**src/rtl/spi_pkg.sv**
```systemverilog
// Shared definitions for the SPI RAM master.
// Contents: command encodings, FSM state enum, frame/data/counter widths
// and a helper that builds the 10-bit outgoing frame from a request.
package spi_pkg;

    localparam int FRAME_W = 10;
    localparam int DATA_W  = 8;
    localparam int CNT_W   = 4;

    localparam logic [1:0] CMD_WR_ADDR = 2'b00;
    localparam logic [1:0] CMD_WR_DATA = 2'b01;
    localparam logic [1:0] CMD_RD_ADDR = 2'b10;
    localparam logic [1:0] CMD_RD_DATA = 2'b11;

    typedef enum logic [2:0] {
        IDLE,
        CMD,
        SHIFT,
        WAIT,
        READ,
        GAP
    } state_e;

    // Read-data frames carry no payload; the data field is sent as zeros.
    function automatic logic [FRAME_W-1:0] build_frame(input logic [1:0]        cmd,
                                                        input logic [DATA_W-1:0] data);
        if (cmd == CMD_RD_DATA) begin
            build_frame = {cmd, {DATA_W{1'b0}}};
        end else begin
            build_frame = {cmd, data};
        end
    endfunction

endpackage

```
**src/rtl/spi_master_shifter.sv**
```systemverilog
// Serial datapath for the SPI RAM master.
// Ports:
//   clk, rst_n         clock, asynchronous active-low reset (counter only)
//   load, frame        parallel load of the 10-bit outgoing frame
//   shift              advance the outgoing frame by one bit (MSB first)
//   sample, miso       shift one MISO bit into the receive register
//   cnt_load, cnt_init load the shared 4-bit down-counter
//   cnt_dec            decrement the down-counter
//   mosi_bit           current outgoing bit (frame MSB)
//   rx_byte            receive shift register contents
//   cnt_zero           down-counter has reached zero
module spi_master_shifter
    import spi_pkg::*;
(
    input  logic               clk,
    input  logic               rst_n,
    input  logic               load,
    input  logic [FRAME_W-1:0] frame,
    input  logic               shift,
    input  logic               sample,
    input  logic               miso,
    input  logic               cnt_load,
    input  logic [CNT_W-1:0]   cnt_init,
    input  logic               cnt_dec,
    output logic               mosi_bit,
    output logic [DATA_W-1:0]  rx_byte,
    output logic               cnt_zero
);

    logic [FRAME_W-1:0] tx_q;
    logic [DATA_W-1:0]  rx_q;
    logic [CNT_W-1:0]   cnt_q;

    // Shift registers hold pure data; the FSM gates their visibility.
    always_ff @(posedge clk) begin
        if (load) begin
            tx_q <= frame;
        end else if (shift) begin
            tx_q <= {tx_q[FRAME_W-2:0], 1'b0};
        end
    end

    always_ff @(posedge clk) begin
        if (sample) begin
            rx_q <= {rx_q[DATA_W-2:0], miso};
        end
    end

    always_ff @(posedge clk or negedge rst_n) begin
        if (!rst_n) begin
            cnt_q <= '0;
        end else if (cnt_load) begin
            cnt_q <= cnt_init;
        end else if (cnt_dec) begin
            cnt_q <= cnt_q - 1'b1;
        end
    end

    assign mosi_bit = tx_q[FRAME_W-1];
    assign rx_byte  = rx_q;
    assign cnt_zero = (cnt_q == '0);

endmodule

```
**src/rtl/spi_master_ram.sv**
```systemverilog
// SPI master for a serial RAM: accepts one command per handshake and
// sends it as a CMD bit plus a 10-bit {cmd, data} frame; read-data frames
// add a turnaround and an 8-bit MISO read returned on rsp_valid/rsp_data.
// Parameters: TURNAROUND (1..15), IDLE_GAP (1..15).
// Ports:
//   clk, rst_n                    clock, asynchronous active-low reset
//   req_valid/req_ready           request handshake
//   req_cmd[1:0], req_data[7:0]   command and address/write data
//   ss_n, MOSI, MISO              SPI pins (slave shares clk)
//   rsp_valid, rsp_data[7:0]      one-cycle read response, data held
//   busy                          high from acceptance until ready again
//   err (SPI_MASTER_SEQ_CHK_EN)   pulse on read-data without read-address
// Optional feature macro: SPI_MASTER_SEQ_CHK_EN.
module spi_master_ram
    import spi_pkg::*;
#(
    parameter int TURNAROUND = 2,
    parameter int IDLE_GAP   = 1
) (
    input  logic              clk,
    input  logic              rst_n,
    input  logic              req_valid,
    output logic              req_ready,
    input  logic [1:0]        req_cmd,
    input  logic [DATA_W-1:0] req_data,
    output logic              ss_n,
    output logic              MOSI,
    input  logic              MISO,
    output logic              rsp_valid,
    output logic [DATA_W-1:0] rsp_data,
    output logic              busy
`ifdef SPI_MASTER_SEQ_CHK_EN
    ,
    output logic              err
`endif
);

    state_e            state_q, state_d;
    logic [1:0]        cmd_q;
    logic [DATA_W-1:0] rsp_hold_q;
    logic              accept, load, shift, sample, done;
    logic              cnt_load, cnt_dec, cnt_zero, mosi_bit;
    logic [CNT_W-1:0]  cnt_init;
    logic [DATA_W-1:0] rx_byte;

    spi_master_shifter u_shifter (
        .clk      (clk),
        .rst_n    (rst_n),
        .load     (load),
        .frame    (build_frame(req_cmd, req_data)),
        .shift    (shift),
        .sample   (sample),
        .miso     (MISO),
        .cnt_load (cnt_load),
        .cnt_init (cnt_init),
        .cnt_dec  (cnt_dec),
        .mosi_bit (mosi_bit),
        .rx_byte  (rx_byte),
        .cnt_zero (cnt_zero)
    );

    always_ff @(posedge clk or negedge rst_n) begin
        if (!rst_n) begin
            state_q    <= IDLE;
            rsp_valid  <= 1'b0;
            rsp_hold_q <= '0;
        end else begin
            state_q   <= state_d;
            rsp_valid <= done;
            if (rsp_valid) begin
                rsp_hold_q <= rx_byte;
            end
        end
    end

    always_ff @(posedge clk) begin
        if (accept) begin
            cmd_q <= req_cmd;
        end
    end

    // Each timed state loads the counter with (length-1) on entry and
    // leaves when it reaches zero.
    always_comb begin
        state_d  = state_q;
        accept   = 1'b0;
        load     = 1'b0;
        shift    = 1'b0;
        sample   = 1'b0;
        done     = 1'b0;
        cnt_load = 1'b0;
        cnt_dec  = 1'b0;
        cnt_init = '0;
        case (state_q)
            IDLE: begin
                if (req_valid && req_ready) begin
                    accept  = 1'b1;
                    load    = 1'b1;
                    state_d = CMD;
                end
            end
            CMD: begin
                cnt_load = 1'b1;
                cnt_init = CNT_W'(FRAME_W - 1);
                state_d  = SHIFT;
            end
            SHIFT: begin
                shift = 1'b1;
                if (cnt_zero) begin
                    cnt_load = 1'b1;
                    if (cmd_q == CMD_RD_DATA) begin
                        cnt_init = CNT_W'(TURNAROUND - 1);
                        state_d  = WAIT;
                    end else begin
                        cnt_init = CNT_W'(IDLE_GAP - 1);
                        state_d  = GAP;
                    end
                end else begin
                    cnt_dec = 1'b1;
                end
            end
            WAIT: begin
                if (cnt_zero) begin
                    cnt_load = 1'b1;
                    cnt_init = CNT_W'(DATA_W - 1);
                    state_d  = READ;
                end else begin
                    cnt_dec = 1'b1;
                end
            end
            READ: begin
                sample = 1'b1;
                if (cnt_zero) begin
                    done     = 1'b1;
                    cnt_load = 1'b1;
                    cnt_init = CNT_W'(IDLE_GAP - 1);
                    state_d  = GAP;
                end else begin
                    cnt_dec = 1'b1;
                end
            end
            GAP: begin
                if (cnt_zero) begin
                    state_d = IDLE;
                end else begin
                    cnt_dec = 1'b1;
                end
            end
            default: state_d = IDLE;
        endcase
    end

    // Ready is masked while reset is held even though the state is IDLE.
    assign req_ready = (state_q == IDLE) && rst_n;
    assign busy      = (state_q != IDLE);
    assign ss_n      = (state_q == IDLE) || (state_q == GAP);
    assign MOSI      = ((state_q == CMD) || (state_q == SHIFT)) ? mosi_bit : 1'b0;
    // The receive register is stable during the response cycle, so it is
    // presented directly then and latched for holding afterwards.
    assign rsp_data  = rsp_valid ? rx_byte : rsp_hold_q;

`ifdef SPI_MASTER_SEQ_CHK_EN
    logic rd_pend_q;

    always_ff @(posedge clk or negedge rst_n) begin
        if (!rst_n) begin
            rd_pend_q <= 1'b0;
            err       <= 1'b0;
        end else begin
            err <= accept && (req_cmd == CMD_RD_DATA) && !rd_pend_q;
            if (accept && (req_cmd == CMD_RD_ADDR)) begin
                rd_pend_q <= 1'b1;
            end else if (accept && (req_cmd == CMD_RD_DATA)) begin
                rd_pend_q <= 1'b0;
            end
        end
    end
`endif

endmodule

```
**config.mk**
```make
export PLATFORM = ihp-sg13g2
export DESIGN_NAME = spi_master_ram
export DESIGN_NICKNAME = d
export VERILOG_FILES = /design/src/rtl/spi_pkg.sv /design/src/rtl/spi_master_shifter.sv /design/src/rtl/spi_master_ram.sv
export SDC_FILE = /design/constraint.sdc
export NUM_CORES = 1
export LEC_CHECK = 0
export BUFFER_PORTS_ARGS = -buffer_cell sg13g2_buf_1
export CAP_MARGIN = 20
export CORE_MARGIN = 17
export CORE_UTILIZATION = 50
export CTS_CLUSTER_DIAMETER = 50
export DETAILED_ROUTE_END_ITERATION = 16
export PLACE_DENSITY = 0.73
export SKIP_CTS_REPAIR_TIMING = 1
export SLEW_MARGIN = 0
export SYNTH_ARGS = -nofsm -noshare
export SYNTH_HDL_FRONTEND = slang
export SYNTH_SLANG_ARGS = --single-unit
```
**constraint.sdc**
```tcl
create_clock -name clk -period 1.12 [get_ports clk]
set_input_delay 0.28 -clock clk [delete_from_list [all_inputs] [get_ports clk]]
set_output_delay 0.28 -clock clk [all_outputs]
set_load 0.05 [all_outputs]
```
==> impl_metrics.py, run 1 <==
metrics = {
    "floorplanning": {
        "nWellTaps": 0,
        "initial_core_util_pct": 53.4,
        "core_mm2": 0.00606,
        "die_area_mm2": 0.0131,
        "die_w_um": 114,
        "pin_count": 27,
        "rows": 20,
        "fp.dieH_um": 114,
    },
    "hold_path": {
        "min_path_cells": 3,
        "min_to": "u_shifter.tx_q[0]$_SDFFCE_PP0P_",
        "hold_start": "req_data[0]",
        "hold_path.class": "input port to register",
    },
    "synth": {
        "ys_seq_area_share_pct": 54.5,
        "synthTopCellsByCount": "mux2_1, dfrbpq_1, o21ai_1",
        "yosysWarnings": 1,
        "synth_top_flop_cell": "dfrbpq_1",
        "synth_most_common_cell": "mux2_1",
        "synth_top_area_share_pct": 54.5,
        "synth_area_mm2": 0.00324,
        "synth_area_leader_cell": "dfrbpq_1",
        "synth_cell_types": 27,
        "ys_seq_elements": 36,
        "avgSynthCellArea_um2": 21.3,
        "synth_area_leaders": "dfrbpq_1, mux2_1, o21ai_1",
        "netlist_instances": 152,
    },
    "global_routing": {
        "antenna_found_initial": 0,
        "overflow": 0,
        "grt_pass1_wl_um": 8220,
        "grt_usage_pct": 5.90,
        "first_global_vias": 1331,
        "grt_max_degree": 9,
    },
    "outcome": {
        "status": "complete, but fails checks",
        "violations": "negative setup slack",
    },
    "pwr": {
        "leakage_nw": 155,
        "p_sw_mw": 1.26,
        "p_seq_share_pct": 51.3,
        "p_comb_share_pct": 35.8,
        "p_int_mw": 3.44,
        "clkPwrFrac_pct": 13.0,
        "swShare_pct": 26.8,
        "vdd_drop_max_v": 0.0108,
        "power.density_mw_per_mm2": 1150,
    },
    "cts": {
        "cts_tree": "done",
        "cts_made_buffers": 9,
        "clock_sinks": 36,
        "clkTransAtPathRegs_ps": 40,
        "cts_max_path_buffers": 2,
        "htreeDepth": 3,
        "root_buffer": "buf_4",
        "clk_latency_ps": 220,
    },
    "worst_setup_path": {
        "cp_cell_sequence": "buf_8, buf_16, xor2_1, nor2_2, buf_8",
        "critical_path.endpoint_type": "primary output",
        "worstSetupStartpointType": "register",
        "r2r_slack_ps": 50,
        "reg2reg_depth": 6,
        "path_max_fanout": 5,
        "r2r-start": "state_q[1]$_DFFE_PN0P_",
        "slowest_stage": "dfrbpq_2",
        "critPathTopFamily": "buffers and inverters",
        "critPathBufInv": 3,
        "critical_path_arrival_ps": 890,
        "r2r_end": "u_shifter.tx_q[3]$_DFFE_PP_",
        "crit_type": "register to primary output",
        "cpPeakStageDelay_ps": 220,
        "crit_top_cell": "buf_8",
        "cp_data_required_time_ps": 840,
    },
    "place": {
        "place_inst": 203,
        "gp_congestion": 0.472,
        "hpwl_um": 3880,
        "place_area_mm2": 0.00360,
        "io_buffers": 26,
    },
    "timing": {
        "rsz0062_at_grt": "yes",
        "setup_tns_ps": -109,
        "fmax_ghz": 0.854,
        "slew_headroom_pct": 90.7,
        "layout_min_cycle_time_ps": 1170,
        "skew_ps": 4.38,
        "finalMaxSlewViolations": 0,
        "fanout_violations": 0,
        "final_hold_viol_count": 0,
        "finalSetupViolCount": 3,
        "worstMarginPinSlew_ps": 234,
        "holdWs_ps": 230,
        "timing.final.ws_setup_ps": -50.7,
        "timing.final.crit_share_pct": 105,
    },
    "job": {
        "max-cap-violations": 0,
    },
    "route": {
        "via_per_inst": 5.67,
        "vias": 1322,
        "drt-initial-drc-count": 98,
        "drc": 0,
        "wl_per_cell_um": 23.2,
        "ant_nets": 0,
        "firstDrtPassIters": 7,
        "wl_metal2_um": 3020,
        "wirelength_um": 5420,
        "metal3_length_um": 2270,
        "metal4WireLength_um": 131,
    },
    "final_layout": {
        "nets": 245,
        "fill_cells": 279,
        "final-instance-count-excl-fill": 233,
        "antenna_cells": 0,
        "drive_gt1_share_pct": 22.3,
        "final_area_mm2": 0.00408,
        "area_growth_pct": 26.1,
    },
}
[sequential cells by signal (all words and copies together), names as in the netlist]
name and count:
u_shifter.tx_q 10, rsp_hold_q 8, u_shifter.rx_byte 8, u_shifter.cnt_q 4, state_q 3, cmd_q 2
rsp_valid 1
[area by class of cell]
class,count,area [um2],share of cell area [%]
Inverter,3,18.1,0.444
Sequential cell,36,1770,43.4
Clock inverter,4,21.8,0.533
Tie cell,20,145,3.55
Multi-Input combinational cell,102,1330,32.5
Timing Repair Buffer,59,670,16.4
Clock buffer,9,131,3.20
[per-stage QoR]
| step | setup WS, ps | power [mW] | utilization [%] |
|---|---|---|---|
| 2_1_floorplan | 19.9 | 3.57 | - |
| 3_3_place_gp | 97.2 | 3.81 | 59.4 |
| 3_5_place_dp | 59.5 | 3.88 | 59.4 |
| 4_1_cts | -172 | 4.51 | 61.9 |
| 5_1_grt | -116 | 4.95 | 67.4 |
| 6_report | -50.7 | 4.70 | 67.4 |
[per-layer routing]
layer	vias to the layer above	track usage (%)	part of all wire (%)
Metal1	700	-	-
Metal2	594	15.6	56
Metal3	28	8.81	42
Metal4	0	0	2.4
Metal5	-	0	0
[tightest hold or removal path, delay by kind of cell]
kind,cells,cell delay [ps]
simple gates,1,30
compound gates,1,50
buf+inv,1,50
[power by group through the flow]
stage	Clock [mW]	Sequential [mW]	Combinational, mW
6_report	0.610	2.41	1.68
5_1_grt	0.686	2.44	1.82
4_1_cts	0.630	2.42	1.46
3_5_place_dp	0	2.44	1.45
3_3_place_gp	0	2.42	1.39
2_1_floorplan	0	2.36	1.21
[placed cells by master, fill, tap and decap left out, types with 7 or more instances in the layout]
master    netlist  routed
nand2_1         7       7
buf_2           3       9
buf_4           3      10
buf_8           1      11
mux2_2          0       8
dfrbpq_1       36      32
tiehi           1      20
nor3_1          7       7
o21ai_1        12      12
and2_1         11      10
buf_1           2      37
mux2_1         37      29
[worst max path at each step]
stage / slack [ps] / endpoint / cells past startpoint / from
floorplan: 20 / rsp_data[0] / 2 / rsp_valid$_DFF_PN0_
global placement: 100 / ss_n / 4 / state_q[0]$_DFFE_PN0P_
detailed placement: 60 / u_shifter.tx_q[3]$_DFFE_PP_ / 5 / state_q[0]$_DFFE_PN0P_
CTS: -170 / ss_n / 4 / state_q[0]$_DFFE_PN0P_
global route: -120 / MOSI / 4 / state_q[0]$_DFFE_PN0P_
finish: -50 / ss_n / 5 / state_q[0]$_DFFE_PN0P_
[kinds of logic after synthesis]
logic type	share of synthesized area, %
simple gates	12.1
flops	54.5
mux	20.7
xor+xnor	1.34
other cells	0.224
compound gates	5.88
buf+inv	5.27
No activity file was read; power rests on OpenSTA's default activity.
==> run 2: changes to the inputs <==
- ABC_CLOCK_PERIOD_IN_PS: unset -> 1120
- CORE_UTILIZATION: 50 -> 35
- PLACE_DENSITY: 0.73 -> unset
==> run 2 against run 1 <==
Compared with the run above:
- the flow still finishes with violations (negative setup slack)
- core utilization decreased by 21 points
- global-route usage decreased by 1.6 points
- sequential power is essentially flat
- setup slack gained 0.75 ps
- first-iteration DRC count is 79% lower
- clock-buffer cell count is the same
- non-clock buffer count down 6
- combinational power is 11% lower
- fmax about the same
- sequential share of layout area rose by 1.1 points
==> impl_metrics.py, run 2 (synthesis gave the netlist of run 1 again) <==
metrics = {
    "outcome": {
        "status": "complete, but fails checks",
        "violations": "negative setup slack",
    },
    "timing": {
        "timing.final.crit_share_pct": 104,
        "finalMaxSlewViolations": 0,
        "skew_ps": 6.71,
        "setup_tns_ps": -77.9,
        "finalSetupViolCount": 2,
        "holdWs_ps": 223,
        "worstMarginPinSlew_ps": 254,
        "fmax_ghz": 0.855,
        "slew_headroom_pct": 89.9,
        "final_hold_viol_count": 0,
        "fanout_violations": 0,
        "layout_min_cycle_time_ps": 1170,
        "rsz0062_at_grt": "yes",
        "timing.final.ws_setup_ps": -50.0,
    },
    "global_routing": {
        "overflow": 0,
        "grt_usage_pct": 4.26,
        "first_global_vias": 1310,
        "grt_max_degree": 9,
        "antenna_found_initial": 0,
        "grt_pass1_wl_um": 7950,
    },
    "final_layout": {
        "drive_gt1_share_pct": 18.5,
        "fill_cells": 522,
        "final_common_cell": "buf_1",
        "nets": 239,
        "antenna_cells": 0,
        "final_area_mm2": 0.00398,
        "mostFrequentLayoutCells": "buf_1, dfrbpq_1, mux2_1",
        "final-instance-count-excl-fill": 227,
        "largest_register_ffs": 10,
        "area_growth_pct": 23.0,
        "regMostFlops": "u_shifter.tx_q",
    },
    "worst_setup_path": {
        "cp_cell_sequence": "buf_4, nor2b_2, or2_1, and3_1, buf_8",
        "reg2reg_depth": 5,
        "r2r-start": "state_q[0]$_DFFE_PN0P_",
        "slowest_stage": "dfrbpq_2",
        "r2r_end": "cmd_q[0]$_DFFE_PP_",
        "path_max_fanout": 6,
        "critical_path_arrival_ps": 890,
        "r2r_slack_ps": 90,
        "worstSetupStartpointType": "register",
        "critical_path.endpoint_type": "primary output",
        "cp-startpoint": "state_q[0]$_DFFE_PN0P_",
        "cpPeakStageDelay_ps": 210,
        "cp_data_required_time_ps": 840,
        "crit_path_end": "MOSI",
        "crit_type": "register to primary output",
    },
    "route": {
        "firstDrtPassIters": 4,
        "ant_nets": 0,
        "via_per_inst": 5.47,
        "wirelength_um": 4950,
        "wl_per_cell_um": 21.8,
        "vias": 1241,
        "drt-initial-drc-count": 21,
        "drc": 0,
    },
    "cts": {
        "cts_made_buffers": 9,
        "clock_sinks": 36,
        "clk_latency_ps": 220,
        "clkTransAtPathRegs_ps": 50,
        "root_buffer": "buf_4",
        "htreeDepth": 3,
        "cts_max_path_buffers": 2,
        "cts_tree": "done",
    },
    "floorplanning": {
        "rows": 24,
        "core_mm2": 0.00867,
        "pin_count": 27,
        "initial_core_util_pct": 37.4,
        "fp.dieH_um": 130,
        "die_area_mm2": 0.0170,
        "nWellTaps": 0,
        "die_w_um": 130,
    },
    "place": {
        "io_buffers": 26,
        "gp_congestion": 0.470,
        "place_inst": 204,
        "place_ws_ps": 88.9,
        "hpwl_um": 3570,
        "place_area_mm2": 0.00360,
    },
    "pwr": {
        "power.density_mw_per_mm2": 1130,
        "vdd_drop_max_v": 0.00736,
        "leakage_nw": 315,
    },
    "hold_path": {
        "min_path_cells": 3,
        "hold_path.class": "input port to register",
    },
    "job": {
        "max-cap-violations": 0,
    },
}
## run 2: per-stage QoR
stage / utilization, % / total power [mW]
after floorplan: - / 3.57
final: 46.0 / 4.52
after CTS: 43.3 / 4.42
after global routing: 46.0 / 4.78
after global placement: 41.6 / 3.80
after detailed placement: 41.6 / 3.81
## run 2: worst min-delay path by stage
stage / startpoint / endpoint
2_1_floorplan: u_shifter.tx_q[0]$_SDFFCE_PP0P_ / u_shifter.tx_q[0]$_SDFFCE_PP0P_
3_3_place_gp: u_shifter.tx_q[0]$_SDFFCE_PP0P_ / u_shifter.tx_q[0]$_SDFFCE_PP0P_
3_5_place_dp: u_shifter.tx_q[0]$_SDFFCE_PP0P_ / u_shifter.tx_q[0]$_SDFFCE_PP0P_
4_1_cts: req_data[0] / u_shifter.tx_q[0]$_SDFFCE_PP0P_
5_1_grt: req_data[0] / u_shifter.tx_q[0]$_SDFFCE_PP0P_
6_report: req_data[0] / u_shifter.tx_q[0]$_SDFFCE_PP0P_
## run 2: cell type report
type                            count  area [um2]  share of cell area, %
Clock inverter                      4        21.8                  0.546
Timing Repair Buffer               53         581                   14.6
Inverter                            3        16.3                  0.410
Tie cell                           20         145                   3.64
Sequential cell                    36        1770                   44.4
Multi-Input combinational cell    102        1320                   33.1
Clock buffer                        9         131                   3.28
## run 2: power breakdown
part           internal [mW]  switching (mW)
Clock                  0.305           0.302
Combinational          0.790           0.702
Sequential              2.25           0.170
Total                   3.34            1.17
## run 2: routing by layer
metal   track usage, %  part of all wire [%]  up-vias  wire length [um]
Metal2            10.5                    54      542              2680
Metal1               -                     -      685                 -
Metal3            6.90                    45       14              2230
Metal4          0.0548                  0.79        0                39
Metal5               0                     0        -                 0
## run 2: worst max-delay path: cells and delay by family, from the launching register on
| family | cells | cell delay [ps] |
|---|---|---|
| buffers and inverters | 2 | 190 |
| AND/OR/NAND/NOR | 3 | 270 |
| flip-flops | 1 | 210 |
==> run 3: changes to the inputs <==
- ABC_CLOCK_PERIOD_IN_PS: 1120 -> 1500
- clock period: 1.12 -> 1.5 ns (I/O delays scaled with it)
==> run 3 against run 2 <==
Compared with the run above:
- the run now ends clean
- clock skew down 2.6 ps
- non-clock buffer count down 11
- die area stayed put
- clock-buffer cell count stayed put
- setup slack improved by 160 ps
- highest routed layer unchanged
==> impl_metrics.py, run 3 (synthesis gave the netlist of run 1 again) <==
metrics = {
    "outcome": {
        "status": "complete, no violations",
    },
    "pwr": {
        "power.density_mw_per_mm2": 883,
        "vdd_drop_max_v": 0.00602,
        "leakage_nw": 327,
    },
    "worst_setup_path": {
        "reg2reg_depth": 5,
        "crit_path_end": "rsp_data[3]",
        "critPathTopFamily": "buffers and inverters",
        "r2r-start": "state_q[1]$_DFFE_PN0P_",
        "critical_path.endpoint_type": "primary output",
        "cp-startpoint": "rsp_valid$_DFF_PN0_",
        "cp_cell_sequence": "buf_1, mux2_1, buf_1",
        "cp_data_required_time_ps": 1120,
        "crit_type": "register to primary output",
        "slowest_stage": "mux2_1",
        "critPathBufInv": 2,
        "crit_cells": 3,
        "crit_top_cell": "buf_1",
        "cpPeakStageDelay_ps": 210,
        "path_max_fanout": 8,
        "worstSetupStartpointType": "register",
        "r2r_slack_ps": 360,
        "r2r_end": "cmd_q[0]$_DFFE_PP_",
        "critical_path_arrival_ps": 1010,
    },
    "route": {
        "wl_per_cell_um": 22.1,
        "vias": 1168,
        "drt-initial-drc-count": 54,
        "via_per_inst": 5.41,
        "wirelength_um": 4770,
        "firstDrtPassIters": 4,
        "ant_nets": 0,
        "drc": 0,
    },
    "floorplanning": {
        "die_w_um": 130,
        "nWellTaps": 0,
        "fp.dieH_um": 130,
        "rows": 24,
        "initial_core_util_pct": 37.4,
        "core_mm2": 0.00867,
        "pin_count": 27,
        "die_area_mm2": 0.0170,
    },
    "timing": {
        "final_hold_viol_count": 0,
        "timing.final.ws_setup_ps": 113,
        "finalMaxSlewViolations": 0,
        "fmax_ghz": 0.721,
        "worstMarginPinSlew_ps": 239,
        "setup_tns_ps": 0,
        "fanout_violations": 0,
        "slew_headroom_pct": 90.5,
        "finalSetupViolCount": 0,
        "layout_min_cycle_time_ps": 1390,
        "skew_ps": 4.06,
        "timing.final.crit_share_pct": 92.4,
        "rsz0062_at_grt": "no",
    },
    "place": {
        "hpwl_um": 3620,
        "place_ws_ps": 337,
        "io_buffers": 26,
        "gp_congestion": 0.469,
    },
    "global_routing": {
        "first_global_vias": 1235,
        "antenna_found_initial": 0,
        "grt_usage_pct": 4.21,
        "grt_pass1_wl_um": 7670,
        "grt_max_degree": 9,
        "overflow": 0,
    },
    "final_layout": {
        "final_common_cell": "buf_1",
        "antenna_cells": 0,
        "largest_register_ffs": 10,
        "mostFrequentLayoutCells": "buf_1, mux2_1, dfrbpq_1",
        "nets": 228,
        "area_growth_pct": 14.6,
        "regMostFlops": "u_shifter.tx_q",
        "drive_gt1_share_pct": 6.48,
    },
    "cts": {
        "cts_max_path_buffers": 2,
        "cts_made_buffers": 9,
        "cts_tree": "done",
        "clock_sinks": 36,
        "clkTransAtPathRegs_ps": 40,
        "htreeDepth": 3,
        "clk_latency_ps": 220,
        "root_buffer": "buf_4",
    },
    "hold_path": {
        "hold_path.class": "register to register",
    },
    "job": {
        "max-cap-violations": 0,
    },
}
==> run 3: worst min-delay path by stage <==
stage                               startpoint                              end  slack (ps)  cells past startpoint
2_1_floorplan  u_shifter.tx_q[0]$_SDFFCE_PP0P_  u_shifter.tx_q[0]$_SDFFCE_PP0P_         270                      2
3_3_place_gp   u_shifter.tx_q[0]$_SDFFCE_PP0P_  u_shifter.tx_q[0]$_SDFFCE_PP0P_         280                      2
3_5_place_dp   u_shifter.tx_q[0]$_SDFFCE_PP0P_  u_shifter.tx_q[0]$_SDFFCE_PP0P_         280                      2
4_1_cts        u_shifter.tx_q[0]$_SDFFCE_PP0P_  u_shifter.tx_q[0]$_SDFFCE_PP0P_         290                      2
5_1_grt                            req_data[0]  u_shifter.tx_q[0]$_SDFFCE_PP0P_         300                      3
6_report       u_shifter.tx_q[0]$_SDFFCE_PP0P_  u_shifter.tx_q[0]$_SDFFCE_PP0P_         290                      2
==> run 3: worst min-delay path, cell delays in order, from the launching register on <==
cell and delay [ps]:
dfrbpq_1 180, nand3_1 40, o21ai_1 40
==> run 3: final cells by class <==
| type | count | area (um2) |
|---|---|---|
| Inverter | 3 | 16.3 |
| Multi-Input combinational cell | 102 | 1300 |
| Clock buffer | 9 | 131 |
| Sequential cell | 36 | 1760 |
| Tie cell | 20 | 145 |
| Fill cell | 525 | 4950 |
| Clock inverter | 4 | 21.8 |
| Timing Repair Buffer | 42 | 337 |
==> run 3: power breakdown <==
group	switching, mW	total, mW	internal (mW)
logic	0.515	1.03	0.518
registers	0.127	1.80	1.67
clock network	0.216	0.444	0.227
==> run 3: metrics by stage <==
stage / hold slack (ps) / instance area, um2 / std cells / power, mW / utilization [%]
floorplan: 266 / 3380 / 171 / 2.66 / -
global route: 300 / 3710 / 216 / 3.45 / 42.8
finish: 293 / 3710 / 216 / 3.28 / 42.8
CTS: 295 / 3710 / 216 / 3.31 / 42.8
detailed placement: 284 / 3560 / 203 / 2.85 / 41.1
global placement: 284 / 3560 / 203 / 2.83 / 41.1
==> run 3: routing by layer <==
layer / wire, um / track usage [%] / up-vias
Metal1: - / - / 668
Metal2: 2670 / 10.8 / 487
Metal3: 2020 / 6.47 / 13
Metal4: 77 / 0.110 / 0
Metal5: 0 / 0 / -
